$ cat config.mk
export PLATFORM = asap7
export DESIGN_NAME = hans_cpu
export DESIGN_NICKNAME = d
export VERILOG_FILES = /design/src/rtl/hans_cpu_pkg.sv /design/src/rtl/hans_regfile.sv /design/src/rtl/hans_cpu.sv
export SDC_FILE = /design/constraint.sdc
export NUM_CORES = 2
export LEC_CHECK = 0
export BUFFER_PORTS_ARGS = -buffer_cell BUFx2_ASAP7_75t_R
export CORE_MARGIN = 0.75
export CORE_UTILIZATION = 58
export CORNER = BC
export CTS_CLUSTER_DIAMETER = 10
export DETAILED_ROUTE_END_ITERATION = 16
export PLACE_DENSITY = 0.81
export SYNTH_ARGS = -nofsm -noshare
export SYNTH_HDL_FRONTEND = slang
export SYNTH_SLANG_ARGS = --single-unit
export TNS_END_PERCENT = 1
$ cat constraint.sdc
# times in ps, capacitances in fF
create_clock -name Clock -period 625 [get_ports Clock]
set_input_delay 125 -clock Clock [delete_from_list [all_inputs] [get_ports Clock]]
set_output_delay 125 -clock Clock [all_outputs]
set_load 2 [all_outputs]
$ cat src/rtl/hans_cpu_pkg.sv
// Shared definitions for the hans_cpu core: datapath widths, FSM states,
// instruction field positions, opcode/func constants and immediate helpers.
package hans_cpu_pkg;

    localparam int DATA_W = 32;
    localparam int REG_AW = 5;

    typedef enum logic [1:0] {
        FETCH = 2'd0,
        EXEC  = 2'd1,
        MEM   = 2'd2
    } stateT;

    // Instruction field bit positions
    localparam int OP_HI  = 31;
    localparam int OP_LO  = 26;
    localparam int RD_HI  = 25;
    localparam int RD_LO  = 21;
    localparam int RA_HI  = 20;
    localparam int RA_LO  = 16;
    localparam int RB_HI  = 15;
    localparam int RB_LO  = 11;
    localparam int FN_HI  = 10;
    localparam int IMM_HI = 15;
    localparam int OFF_HI = 25;

    // Opcodes
    localparam logic [5:0] OP_RTYPE = 6'b000000;
    localparam logic [5:0] OP_JMP   = 6'b010000;
    localparam logic [5:0] OP_BEQ   = 6'b010010;
    localparam logic [5:0] OP_BNE   = 6'b010011;
    localparam logic [5:0] OP_ADDI  = 6'b100000;
    localparam logic [5:0] OP_LW    = 6'b101000;
    localparam logic [5:0] OP_SW    = 6'b101101;

    // R-type function codes
    localparam logic [10:0] FN_ADD = 11'd0;
    localparam logic [10:0] FN_SUB = 11'd1;
    localparam logic [10:0] FN_AND = 11'd2;
    localparam logic [10:0] FN_OR  = 11'd3;
    localparam logic [10:0] FN_XOR = 11'd4;
    localparam logic [10:0] FN_SLL = 11'd5;
    localparam logic [10:0] FN_SRL = 11'd6;
    localparam logic [10:0] FN_SRA = 11'd7;
    localparam logic [10:0] FN_SLT = 11'd8;

    function automatic logic signed [DATA_W-1:0] sext16(input logic [15:0] v);
        return {{16{v[15]}}, v};
    endfunction

    function automatic logic signed [DATA_W-1:0] sext26(input logic [25:0] v);
        return {{6{v[25]}}, v};
    endfunction

endpackage

$ cat src/rtl/hans_regfile.sv
// 32 x 32-bit register file, two combinational read ports and one write port.
// r0 always reads zero and ignores writes.
module hans_regfile
    import hans_cpu_pkg::*;
(
    input  logic              Clock,
    input  logic              Reset,
    input  logic [REG_AW-1:0] readAddrA,
    input  logic [REG_AW-1:0] readAddrB,
    output logic [DATA_W-1:0] readDataA,
    output logic [DATA_W-1:0] readDataB,
    input  logic              writeEn,
    input  logic [REG_AW-1:0] writeAddr,
    input  logic [DATA_W-1:0] writeData
);

    logic [DATA_W-1:0] regs [32];

    // Register storage: cleared on reset, r0 never written
    always_ff @(posedge Clock or negedge Reset) begin
        if (!Reset) begin
            for (int i = 0; i < 32; i++) regs[i] <= '0;
        end else if (writeEn && (writeAddr != '0)) begin
            regs[writeAddr] <= writeData;
        end
    end

    assign readDataA = (readAddrA == '0) ? '0 : regs[readAddrA];
    assign readDataB = (readAddrB == '0) ? '0 : regs[readAddrB];

endmodule

$ cat src/rtl/hans_cpu.sv
// hans_cpu: multi-cycle 32-bit load/store core. One instruction at a time
// through FETCH -> EXEC -> (MEM) using request/acknowledge memory ports.
module hans_cpu
    import hans_cpu_pkg::*;
(
    input  logic              Clock,
    input  logic              Reset,
    input  logic [DATA_W-1:0] Instruktion,
    input  logic              InstruktionGeladen,
    input  logic [DATA_W-1:0] DatenRein,
    input  logic              DatenGeladen,
    input  logic              DatenGespeichert,
    output logic [DATA_W-1:0] InstruktionAdresse,
    output logic              LeseInstruktion,
    output logic [DATA_W-1:0] DatenAdresse,
    output logic [DATA_W-1:0] DatenRaus,
    output logic              LeseDaten,
    output logic              SchreibeDaten
);

    stateT                    state;
    logic [DATA_W-1:0]        pc;
    logic [DATA_W-1:0]        instr;

    logic [5:0]               op;
    logic [REG_AW-1:0]        rd, ra, rb;
    logic [10:0]              func;
    logic signed [DATA_W-1:0] imm, off;

    logic [DATA_W-1:0]        valA, valB;
    logic signed [DATA_W-1:0] sA, sB;
    logic [DATA_W-1:0]        aluRes;
    logic                     aluWr;
    logic [DATA_W-1:0]        memAddr;

    logic                     wrEn;
    logic [DATA_W-1:0]        wrData;
    logic                     memDone;

    assign op   = instr[OP_HI:OP_LO];
    assign rd   = instr[RD_HI:RD_LO];
    assign ra   = instr[RA_HI:RA_LO];
    assign rb   = instr[RB_HI:RB_LO];
    assign func = instr[FN_HI:0];
    assign imm  = sext16(instr[IMM_HI:0]);
    assign off  = sext26(instr[OFF_HI:0]);

    assign sA      = valA;
    assign sB      = valB;
    assign memAddr = valA + imm;
    assign memDone = (LeseDaten && DatenGeladen) || (SchreibeDaten && DatenGespeichert);

    assign InstruktionAdresse = pc;

    // Port B serves rB for R-type and rD for branches and stores
    hans_regfile uRegs (
        .Clock     (Clock),
        .Reset     (Reset),
        .readAddrA (ra),
        .readAddrB ((op == OP_RTYPE) ? rb : rd),
        .readDataA (valA),
        .readDataB (valB),
        .writeEn   (wrEn),
        .writeAddr (rd),
        .writeData (wrData)
    );

    // Inline ALU for R-type operations; unknown func codes suppress the write
    always_comb begin
        aluRes = '0;
        aluWr  = 1'b1;
        case (func)
            FN_ADD:  aluRes = valA + valB;
            FN_SUB:  aluRes = valA - valB;
            FN_AND:  aluRes = valA & valB;
            FN_OR:   aluRes = valA | valB;
            FN_XOR:  aluRes = valA ^ valB;
            FN_SLL:  aluRes = valA << valB[4:0];
            FN_SRL:  aluRes = valA >> valB[4:0];
            FN_SRA:  aluRes = sA >>> valB[4:0];
            FN_SLT:  aluRes = {{(DATA_W-1){1'b0}}, (sA < sB)};
            default: aluWr  = 1'b0;
        endcase
    end

    // Register write selection: ALU/ADDI results in EXEC, load data on MEM completion
    always_comb begin
        wrEn   = 1'b0;
        wrData = aluRes;
        if (state == EXEC) begin
            if (op == OP_RTYPE) begin
                wrEn = aluWr;
            end else if (op == OP_ADDI) begin
                wrEn   = 1'b1;
                wrData = valA + imm;
            end
        end else if (state == MEM && LeseDaten && DatenGeladen) begin
            wrEn   = 1'b1;
            wrData = DatenRein;
        end
    end

    // Control FSM with registered memory-port outputs and PC update
    always_ff @(posedge Clock or negedge Reset) begin
        if (!Reset) begin
            state           <= FETCH;
            pc              <= '0;
            instr           <= '0;
            LeseInstruktion <= 1'b0;
            DatenAdresse    <= '0;
            DatenRaus       <= '0;
            LeseDaten       <= 1'b0;
            SchreibeDaten   <= 1'b0;
        end else begin
            case (state)
                FETCH: begin
                    LeseInstruktion <= 1'b1;
                    if (LeseInstruktion && InstruktionGeladen) begin
                        instr           <= Instruktion;
                        LeseInstruktion <= 1'b0;
                        state           <= EXEC;
                    end
                end
                EXEC: begin
                    state           <= FETCH;
                    LeseInstruktion <= 1'b1;
                    case (op)
                        OP_JMP: pc <= pc + off;
                        OP_BEQ: pc <= (valB == valA) ? pc + imm : pc + 32'd1;
                        OP_BNE: pc <= (valB != valA) ? pc + imm : pc + 32'd1;
                        OP_LW: begin
                            DatenAdresse    <= memAddr;
                            LeseDaten       <= 1'b1;
                            LeseInstruktion <= 1'b0;
                            state           <= MEM;
                        end
                        OP_SW: begin
                            DatenAdresse    <= memAddr;
                            DatenRaus       <= valB;
                            SchreibeDaten   <= 1'b1;
                            LeseInstruktion <= 1'b0;
                            state           <= MEM;
                        end
                        default: pc <= pc + 32'd1;
                    endcase
                end
                MEM: begin
                    if (memDone) begin
                        LeseDaten       <= 1'b0;
                        SchreibeDaten   <= 1'b0;
                        pc              <= pc + 32'd1;
                        LeseInstruktion <= 1'b1;
                        state           <= FETCH;
                    end
                end
                default: state <= FETCH;
            endcase
        end
    end

endmodule

$ cat asap7_excerpts/config.mk
# Excerpt of asap7/config.mk
# A value set with ?= is a default, which the design's own settings replace.
export DONT_USE_CELLS          = *x1p*_ASAP7* *xp*_ASAP7*
export DONT_USE_CELLS          += SDF* ICG*
export MIN_ROUTING_LAYER       ?= M2
export MIN_CLK_ROUTING_LAYER   ?= M4
export MAX_ROUTING_LAYER       ?= M7
$ cat asap7_excerpts/tech.lef
# Excerpt of asap7/lef/asap7_tech_1x_201209.lef
LAYER M2
  TYPE ROUTING ;
  DIRECTION HORIZONTAL ;
  WIDTH 0.018 ;
  PITCH 0.045 0.036 ;
END M2
LAYER M3
  TYPE ROUTING ;
  DIRECTION VERTICAL ;
  PITCH 0.036 ;
  WIDTH 0.018 ;
END M3
LAYER M4
  TYPE ROUTING ;
  DIRECTION HORIZONTAL ;
  PITCH 0.048 ;
  WIDTH 0.024 ;
END M4
LAYER M5
  TYPE ROUTING ;
  DIRECTION VERTICAL ;
  PITCH 0.048 ;
  WIDTH 0.024 ;
END M5
LAYER M6
  TYPE ROUTING ;
  DIRECTION HORIZONTAL ;
  PITCH 0.064 ;
  WIDTH 0.032 ;
END M6
LAYER M7
  TYPE ROUTING ;
  DIRECTION VERTICAL ;
  PITCH 0.064 ;
  WIDTH 0.032 ;
  TYPE ROUTING ;
  DIRECTION VERTICAL ;
END M7
# Excerpt of asap7/lef/asap7sc7p5t_28_R_1x_220121a.lef
SITE asap7sc7p5t
  CLASS CORE ;
  SIZE 0.054 BY 0.270 ;
END asap7sc7p5t
$ cat asap7_excerpts/setRC.tcl
# Excerpt of asap7/setRC.tcl
# Resistance in kohm and capacitance in fF, per um of wire. Final timing uses extracted values instead.
set_layer_rc -layer M2 -resistance 4.62311E-02 -capacitance 1.84542E-01
set_layer_rc -layer M3 -resistance 3.63251E-02 -capacitance 1.53955E-01
set_layer_rc -layer M4 -resistance 2.03083E-02 -capacitance 1.89434E-01
set_layer_rc -layer M5 -resistance 1.93005E-02 -capacitance 1.71593E-01
set_layer_rc -layer M6 -resistance 1.18619E-02 -capacitance 1.76146E-01
set_layer_rc -layer M7 -resistance 1.25311E-02 -capacitance 1.47030E-01
set_wire_rc -signal -resistance 3.23151E-02 -capacitance 1.73323E-01
set_wire_rc -clock -resistance 5.13971E-02 -capacitance 1.44549E-01
$ cat asap7_excerpts/cells.lib
/* Excerpt of the cell library that the flow read, with its values unchanged. Cells: for some kinds
   of gate, the type with the most total area after synthesis. It also covers part of the worst
   setup path after synthesis. Delay tables are given for some arcs of that path. Of an arc's
   conditions, only those that set its delay on the path are kept. All files have the units and
   conditions of the first. Other cells, attributes and tables are omitted. */
/* asap7/lib/NLDM/asap7sc7p5t_AO_RVT_FF_nldm_211120.lib.gz */
library (asap7sc7p5t_AO_RVT_FF_nldm_211120) {
  delay_model : table_lookup;
  capacitive_load_unit (1,ff);
  leakage_power_unit : "1pW";
  time_unit : "1ps";
  voltage_unit : "1V";
  input_threshold_pct_fall : 50;
  input_threshold_pct_rise : 50;
  nom_temperature : 0;
  nom_voltage : 0.77;
  output_threshold_pct_fall : 50;
  output_threshold_pct_rise : 50;
  slew_lower_threshold_pct_fall : 10;
  slew_lower_threshold_pct_rise : 10;
  slew_upper_threshold_pct_fall : 90;
  slew_upper_threshold_pct_rise : 90;
  operating_conditions (PVT_0P77V_0C) {
    process : 1;
    temperature : 0;
    voltage : 0.77;
  }
  lu_table_template (delay_template_7x7_x1) {
    variable_1 : input_net_transition;
    variable_2 : total_output_net_capacitance;
  }
  cell (AO21x1_ASAP7_75t_R) {
    area : 0.08748;
    leakage_power () {
      value : 82.0151;
    }
    pin (Y) {
      direction : output;
      function : "(A1 * A2) + (B)";
    }
    pin (A1) {
      direction : input;
      capacitance : 0.620008;
    }
    pin (A2) {
      direction : input;
      capacitance : 0.634173;
    }
    pin (B) {
      direction : input;
      capacitance : 0.634463;
    }
  }
  cell (AO221x1_ASAP7_75t_R) {
    area : 0.1458;
    pin (Y) {
      direction : output;
      function : "(A1 * A2) + (B1 * B2) + (C)";
      timing () {
        related_pin : "B2";
        timing_sense : positive_unate;
        timing_type : combinational;
        when : "(A1 * !A2 * B1 * !C)";
        cell_fall (delay_template_7x7_x1) {
          index_1 ("5, 10, 20, 40, 80, 160, 320");
          index_2 ("0.72, 1.44, 2.88, 5.76, 11.52, 23.04, 46.08");
          values ( \
            "19.5926, 22.1633, 26.4181, 33.8227, 47.5166, 74.258, 127.511", \
            "20.8026, 23.3764, 27.6375, 35.0425, 48.7337, 75.4726, 128.737", \
            "23.7469, 26.3068, 30.5529, 37.9616, 51.6606, 78.4013, 131.662", \
            "28.5926, 31.1914, 35.5188, 42.9569, 56.6796, 83.4307, 136.692", \
            "35.4573, 38.1383, 42.5092, 50.0169, 63.801, 90.7247, 143.997", \
            "45.0151, 47.9127, 52.4456, 60.0678, 73.9159, 101.102, 154.481", \
            "59.1597, 62.4552, 67.3839, 75.3204, 89.4566, 116.106, 169.434" \
          );
        }
      }
    }
    pin (A1) {
      direction : input;
      capacitance : 0.524398;
    }
    pin (A2) {
      direction : input;
      capacitance : 0.490212;
    }
    pin (B1) {
      direction : input;
      capacitance : 0.570435;
    }
    pin (B2) {
      direction : input;
      capacitance : 0.537586;
    }
    pin (C) {
      direction : input;
      capacitance : 0.534412;
    }
  }
}
/* asap7/lib/NLDM/asap7sc7p5t_OA_RVT_FF_nldm_211120.lib.gz */
library (asap7sc7p5t_OA_RVT_FF_nldm_211120) {
  lu_table_template (delay_template_7x7_x1) {
    variable_1 : input_net_transition;
    variable_2 : total_output_net_capacitance;
  }
  cell (OA21x2_ASAP7_75t_R) {
    area : 0.10206;
    leakage_power () {
      value : 118.393;
    }
    pin (Y) {
      direction : output;
      function : "(A1 * B) + (A2 * B)";
    }
    pin (A1) {
      direction : input;
      capacitance : 0.618357;
    }
    pin (A2) {
      direction : input;
      capacitance : 0.64849;
    }
    pin (B) {
      direction : input;
      capacitance : 0.636321;
    }
  }
  cell (OA33x2_ASAP7_75t_R) {
    area : 0.1458;
    pin (Y) {
      direction : output;
      function : "(A1 * B1) + (A1 * B2) + (A1 * B3) + (A2 * B1) + (A2 * B2) + (A2 * B3) + (A3 * B1) + (A3 * B2) + (A3 * B3)";
      timing () {
        related_pin : "A3";
        timing_sense : positive_unate;
        timing_type : combinational;
        when : "(!A1 * !A2 * B1 * B2 * B3)";
        cell_fall (delay_template_7x7_x1) {
          index_1 ("5, 10, 20, 40, 80, 160, 320");
          index_2 ("1.44, 2.88, 5.76, 11.52, 23.04, 46.08, 92.16");
          values ( \
            "28.3322, 31.3823, 36.2283, 44.2273, 58.4567, 85.5533, 139.091", \
            "29.5233, 32.5743, 37.414, 45.4395, 59.683, 86.767, 140.304", \
            "32.1521, 35.2002, 40.0482, 48.0845, 62.3175, 89.4197, 142.951", \
            "38.1755, 41.2352, 46.0857, 54.0662, 68.2805, 95.3469, 148.874", \
            "47.8422, 50.9808, 55.9249, 64.0445, 78.3561, 105.427, 158.934", \
            "61.9137, 65.3137, 70.4596, 78.6843, 93.0992, 119.961, 173.579", \
            "82.2957, 86.0751, 91.7048, 100.26, 114.821, 142.004, 195.609" \
          );
        }
      }
    }
    pin (A1) {
      direction : input;
      capacitance : 0.578531;
    }
    pin (A2) {
      direction : input;
      capacitance : 0.549407;
    }
    pin (A3) {
      direction : input;
      capacitance : 0.613542;
    }
    pin (B1) {
      direction : input;
      capacitance : 0.612837;
    }
    pin (B2) {
      direction : input;
      capacitance : 0.593412;
    }
    pin (B3) {
      direction : input;
      capacitance : 0.648884;
    }
  }
}
/* asap7/lib/NLDM/asap7sc7p5t_SIMPLE_RVT_FF_nldm_211120.lib.gz */
library (asap7sc7p5t_SIMPLE_RVT_FF_nldm_250407) {
  lu_table_template (delay_template_7x7) {
    variable_1 : input_net_transition;
    variable_2 : total_output_net_capacitance;
  }
  cell (NAND2x1_ASAP7_75t_R) {
    area : 0.08748;
    cell_leakage_power : 73.0228;
    leakage_power () {
      value : 73.0228;
    }
    pin (Y) {
      direction : output;
      function : "(!A) + (!B)";
    }
    pin (A) {
      direction : input;
      capacitance : 1.07898;
    }
    pin (B) {
      direction : input;
      capacitance : 1.08055;
    }
  }
  cell (NAND3x2_ASAP7_75t_R) {
    area : 0.2916;
    pin (Y) {
      direction : output;
      function : "(!A) + (!B) + (!C)";
      timing () {
        related_pin : "C";
        timing_sense : negative_unate;
        timing_type : combinational;
        cell_rise (delay_template_7x7) {
          index_1 ("5, 10, 20, 40, 80, 160, 320");
          index_2 ("1.44, 2.88, 5.76, 11.52, 23.04, 46.08, 92.16");
          values ( \
            "11.0168, 13.1208, 17.181, 25.0695, 40.6003, 71.4848, 133.091", \
            "12.6401, 14.7646, 18.8369, 26.7509, 42.2988, 73.1862, 134.822", \
            "16.028, 18.1761, 22.2731, 30.2018, 45.773, 76.6707, 138.349", \
            "21.4927, 24.2158, 28.9988, 37.2159, 52.8142, 83.7323, 145.382", \
            "29.5332, 33.115, 39.2086, 49.7299, 66.9229, 97.8938, 159.523", \
            "42.0154, 46.4477, 54.2482, 68.0439, 90.321, 126.134, 188.074", \
            "61.843, 67.5094, 77.646, 95.2801, 124.27, 171.071, 243.966" \
          );
        }
      }
    }
    pin (A) {
      direction : input;
      capacitance : 2.8911;
    }
    pin (B) {
      direction : input;
      capacitance : 2.82094;
    }
    pin (C) {
      direction : input;
      capacitance : 2.6173;
    }
  }
}
/* asap7/lib/NLDM/asap7sc7p5t_SEQ_RVT_FF_nldm_220123.lib */
library (asap7sc7p5t_SEQ_RVT_FF_nldm_220123) {
  cell (DFFASRHQNx1_ASAP7_75t_R) {
    area : 0.37908;
    leakage_power () {
      value : 190.671;
    }
    pin (QN) {
      direction : output;
      function : "IQN";
    }
    pin (CLK) {
      direction : input;
      capacitance : 0.503152;
    }
    pin (D) {
      direction : input;
      capacitance : 0.623429;
    }
    pin (RESETN) {
      direction : input;
      capacitance : 0.802909;
    }
    pin (SETN) {
      direction : input;
      capacitance : 1.16446;
    }
    ff (IQN,IQNN) {
      clear : "!SETN";
      clocked_on : "CLK";
      next_state : "!D";
      preset : "!RESETN";
    }
  }
}
; ---- Cells and area after synthesis, for the excerpt's cell types
[synth_cell_usage]
columns = cell_type, n, area_um2
row1 = DFFASRHQNx1, 1125, 426.465
row2 = OA21x2, 1220, 124.513
row3 = AO21x1, 1364, 119.323
row4 = NAND2x1, 1058, 92.554
row5 = AO221x1, 144, 20.995
row6 = OA33x2, 28, 4.082
row7 = NAND3x2, 3, 0.875
row8 = types not in the excerpt (45), 5170, 497.528
row9 = all cells, 10112, 1286.335

; ---- Cell delays on the worst setup path before layout
; Ideal clock, no wire load.
[synth_path_start]
path_type = reg2reg
launch_clock_arrival_ps = 0.0
[synth_arcs]
columns = cell_type, pins, edge_in_out, input_transition_ps, load_cap_fF, arc_delay_ps
row1 = DFFASRHQNx1, CLK to QN, rise to fall, 0.0, 1.33, 38.3
row2 = BUFx6f, A to Y, fall to fall, 18.3, 7.86, 18.6
row3 = AND3x1, C to Y, fall to fall, 10.3, 1.33, 14.9
row4 = BUFx6f, A to Y, fall to fall, 9.0, 8.99, 16.2
row5 = BUFx6f, A to Y, fall to fall, 11.0, 7.05, 15.9
row6 = AO21x1, A1 to Y, fall to fall, 9.4, 4.15, 24.6
row7 = AO221x1, B2 to Y, fall to fall, 23.3, 2.38, 29.9
row8 = OA33x2, B1 to Y, fall to fall, 16.9, 0.44, 25.7
row9 = OA211x2, C to Y, fall to fall, 9.4, 0.61, 26.8
row10 = OA33x2, A3 to Y, fall to fall, 9.1, 3.03, 32.6
row11 = NAND3x2, C to Y, fall to rise, 16.5, 5.13, 20.2
row12 = INVx2, A to Y, rise to fall, 26.8, 2.51, 10.0
row13 = (+4 left out), n/a, n/a, n/a, n/a, n/a
row14 = AOI221x1, C to Y, rise to fall, 55.4, 1.15, 19.9
row15 = OR4x1, D to Y, fall to fall, 25.0, 1.66, 32.0
row16 = AO221x1, A1 to Y, fall to fall, 14.9, 2.20, 27.0
row17 = OA31x2, A2 to Y, fall to fall, 16.1, 5.09, 25.1
row18 = AO21x1, A1 to Y, fall to fall, 18.6, 1.50, 20.6
row19 = OA211x2, A2 to Y, fall to fall, 11.0, 0.62, 22.3
row20 = OA21x2, A1 to Y, fall to fall, 9.2, 1.20, 17.5
row21 = OA211x2, A2 to Y, fall to fall, 7.7, 0.63, 21.4
row22 = AO21x1, B to Y, fall to fall, 9.2, 0.69, 15.8
row23 = BUFx3, A to Y, fall to fall, 7.3, 9.02, 20.0
row24 = BUFx12f, A to Y, fall to fall, 18.0, 12.25, 18.2
row25 = OAI21x1, A1 to Y, fall to rise, 10.0, 0.62, 8.9
[synth_path_end]
t_arrival_ps = 624.1
t_required_ps = 609.8
path_slack_ps = -14.2

==> results_dict.tcl <==
set metrics [dict create \
    outcome "finished, violations left" \
    violations "setup timing" \
    wl_um 49700 \
    fin_crit_sh_pct 110 \
    die_x_um 48.6 \
    layout.nets 11900 \
    worstRegToRegCells 30 \
    grt_pass1_vias 101000 \
    place_area_mm2 0.00142 \
    timing_worst_setup_path_type "reg -> reg" \
    gr-total-overflow 0 \
    path_buf_inv 8 \
    yosysSeqAreaShare_pct 33.2 \
    synth-simple-area-share_pct 20.9 \
    cp-startpoint "instr[30]" \
    syn-cell-area_mm2 0.00129 \
    initial_core_util_pct 58.2 \
    grt_pass1_wl_um 67700 \
    hold_viol_final 0 \
    synth_cell_types 52 \
    grt_usage_pct 24.0 \
    cp_slowest_cell "DFFASRHQNx1" \
    areaGrowthSynthToFinish_pct 14.4 \
    r2r_start "instr[30]" \
    crit_path_end_kind "flop" \
    core_mm2 0.00221 \
    synth_compound_area_share_pct 34.6 \
    postLayoutCellArea_mm2 0.00147 \
    skew_ps 20.7 \
    cts_sinks 1125 \
    synth_comb_area_leader "compound AO/OA/AOI/OAI gates" \
    fin_tns_setup_ps -21496 \
    worstPathMaxFanout 20 \
    place.gp.congestion 0.742 \
    cp.required_ps 695 \
    synthArstFlopShare_pct 100 \
    synthCells 10100 \
    num_vias 121000 \
    dr.pass1.iters 6 \
    hp-class "reg -> reg" \
    antenna_cells 0 \
    path_clk_slew_ps 18 \
    min_period_ps 685 \
    drive_gt1_share_pct 39.6 \
    maxSlewViolCount 0 \
    h-tree-depth 3 \
    die_h_um 48.6 \
    die-area_mm2 0.00236 \
    fillCellCount 10500 \
    fp-row-count 174 \
    port_buffers 167 \
    drv_cap 0 \
    post-route-drc-count 0 \
    holdPathStages 1 \
    first_iter_violations 4473 \
    cts_tree "built" \
    synth_xor_area_share_pct 2.16 \
    crit_cells 30 \
    max-slew-margin-rel_pct 12.4 \
    yosysWarnings 1 \
    grt_max_degree 109 \
    path_delay_family "compound AO/OA/AOI/OAI gates" \
    clk_latency_ps 92 \
    multi_input_area_um2 759 \
    ys_seq_elements 1125 \
    tightest_slew_ps 280 \
    hpwl_um 36500 \
    synth_adder_area_share_pct 1.04 \
    cts_buffer_depth 3 \
    clockRootBuffer "BUFx16f" \
    cp_slowest_stage_delay_ps 50 \
    vias_per_cell 9.82 \
    crit_arrival_ps 754 \
    yosys_most_used_dff "DFFASRHQNx1" \
    syn_area_per_cell_um2 0.127 \
    fin_ws_ps -59.7 \
    rsz0062_at_grt "yes" \
    crit_top_cell "AO21x1" \
    wl_per_cell_um 4.03 \
    cp-start-kind "flop" \
    timing.fmax_mhz 1460 \
    antenna_left 0 \
    final-setup-viol-count 954 \
    min_from "SchreibeDaten" \
    seqCellArea_um2 426 \
    num_io_pins 168 \
    cts_made_buffers 68 \
    final_core_util_pct 66.6 \
]
==> cell type report <==
cell class / instances / share of cell area, %
multi-input cells: 7370 / 51.6
tie cells: 1125 / 3.34
clock inverters: 22 / 0.359
repair buffers: 1545 / 10.8
clock buffers: 98 / 2.30
inverters: 599 / 1.79
flip-flops and latches: 1125 / 29.0
well taps: 436 / 0.864
==> per-layer routing <==
metal	GRT usage, %	share of wire [%]	routed length, um
M2	46.0	22	10800
M3	45.5	45	22100
M4	15.7	24	12200
M5	11.7	8.2	4070
M6	0.789	0.77	383
M7	0.400	0.23	116
==> cell usage after synthesis (161+ instances only) <==
cell            n  area (um2)
OR2x2         231        20.2
AND2x2        431        37.7
AO21x1       1364         119
DFFASRHQNx1  1125         426
AND3x1        337        29.5
OAI21x1       161        18.8
INVx1         598        26.2
OA211x2       612        71.4
NAND2x1      1058        92.6
NOR2x1        185        16.2
OA21x2       1220         125
OR3x1         508        44.4
BUFx2         910        66.3
==> stage by stage <==
stage | worst slack, ps | std cells | hold slack, ps
final | -59.7 | 12300 | 39.5
after detailed placement | -48.2 | 12100 | 38.6
after global routing | -59.2 | 12300 | 39.5
after floorplan | -2.71 | 11200 | 37.1
after CTS | -30.1 | 12300 | 38.8
after global placement | -43.1 | 12100 | 38.4
==> path summary, 6_finish.rpt <==
path | to | slack [ps]
hold / removal | SchreibeDaten | 40
hold reg to reg | SchreibeDaten | 40
min in group asynchronous | DatenRaus[0] | 53
setup reg to reg | uRegs.regs[447] | -60
max in group asynchronous | uRegs.regs[869] | 336
setup / recovery | uRegs.regs[447] | -60
==> cell usage in the layout (no fill, tap or decap), types with 18 or more instances in the layout <==
cell type	n
AO21x1	1353
OA21x2	1220
DFFASRHQNx1	1125
TIEHIx1	1125
NAND2x1	1031
BUFx3	981
OA211x2	612
INVx1	593
OR3x1	502
AND2x2	424
BUFx6f	352
AND3x1	328
OR2x2	231
NOR2x1	183
BUFx2	177
OAI21x1	161
AO221x1	141
XNOR2x2	132
MAJx2	93
AOI21x1	88
OA22x2	85
AND4x1	84
AO22x1	76
AO32x1	76
OR4x1	74
BUFx24	61
AOI221x1	51
AOI22x1	42
XOR2x2	41
OAI22x1	36
AOI211x1	31
NAND2x2	29
OA33x2	28
OA31x2	22
BUFx12f	22
NAND3x1	20
OR5x1	20
NOR3x1	18
==> cell families (layout without fill, tap and decap cells) <==
group                    count (synthesis)  count (layout)
AO/OA/AOI/OAI                         4100            4100
AND/OR/NAND/NOR                       2997            2998
buffers and inverters                 1617            2264
flip-flops                            1125            1125
XOR/XNOR                               173             173
adder cells (fa/ha/maj)                 99              99
other                                    1            1125
==> registers in the layout (all words and copies together) (netlist names) <==
| signal | cells |
|---|---|
| uRegs.regs | 992 |
| DatenAdresse | 32 |
| DatenRaus | 32 |
| InstruktionAdresse | 32 |
| instr | 32 |
| state | 2 |
| LeseDaten | 1 |
| LeseInstruktion | 1 |
| SchreibeDaten | 1 |
==> repair_timing <==
action | CTS | global route
pin swaps | 44 | 55
gates cloned | 7 | 2
setup endpoints to repair | 970 | 974
hold buffers | 0 | 0
gates resized for setup | 86 | 50
setup buffers | 27 | 14
Power is left out: the tool's default activity adds up to more than one toggle a clock period on the data nets, which glitch-free logic cannot reach.
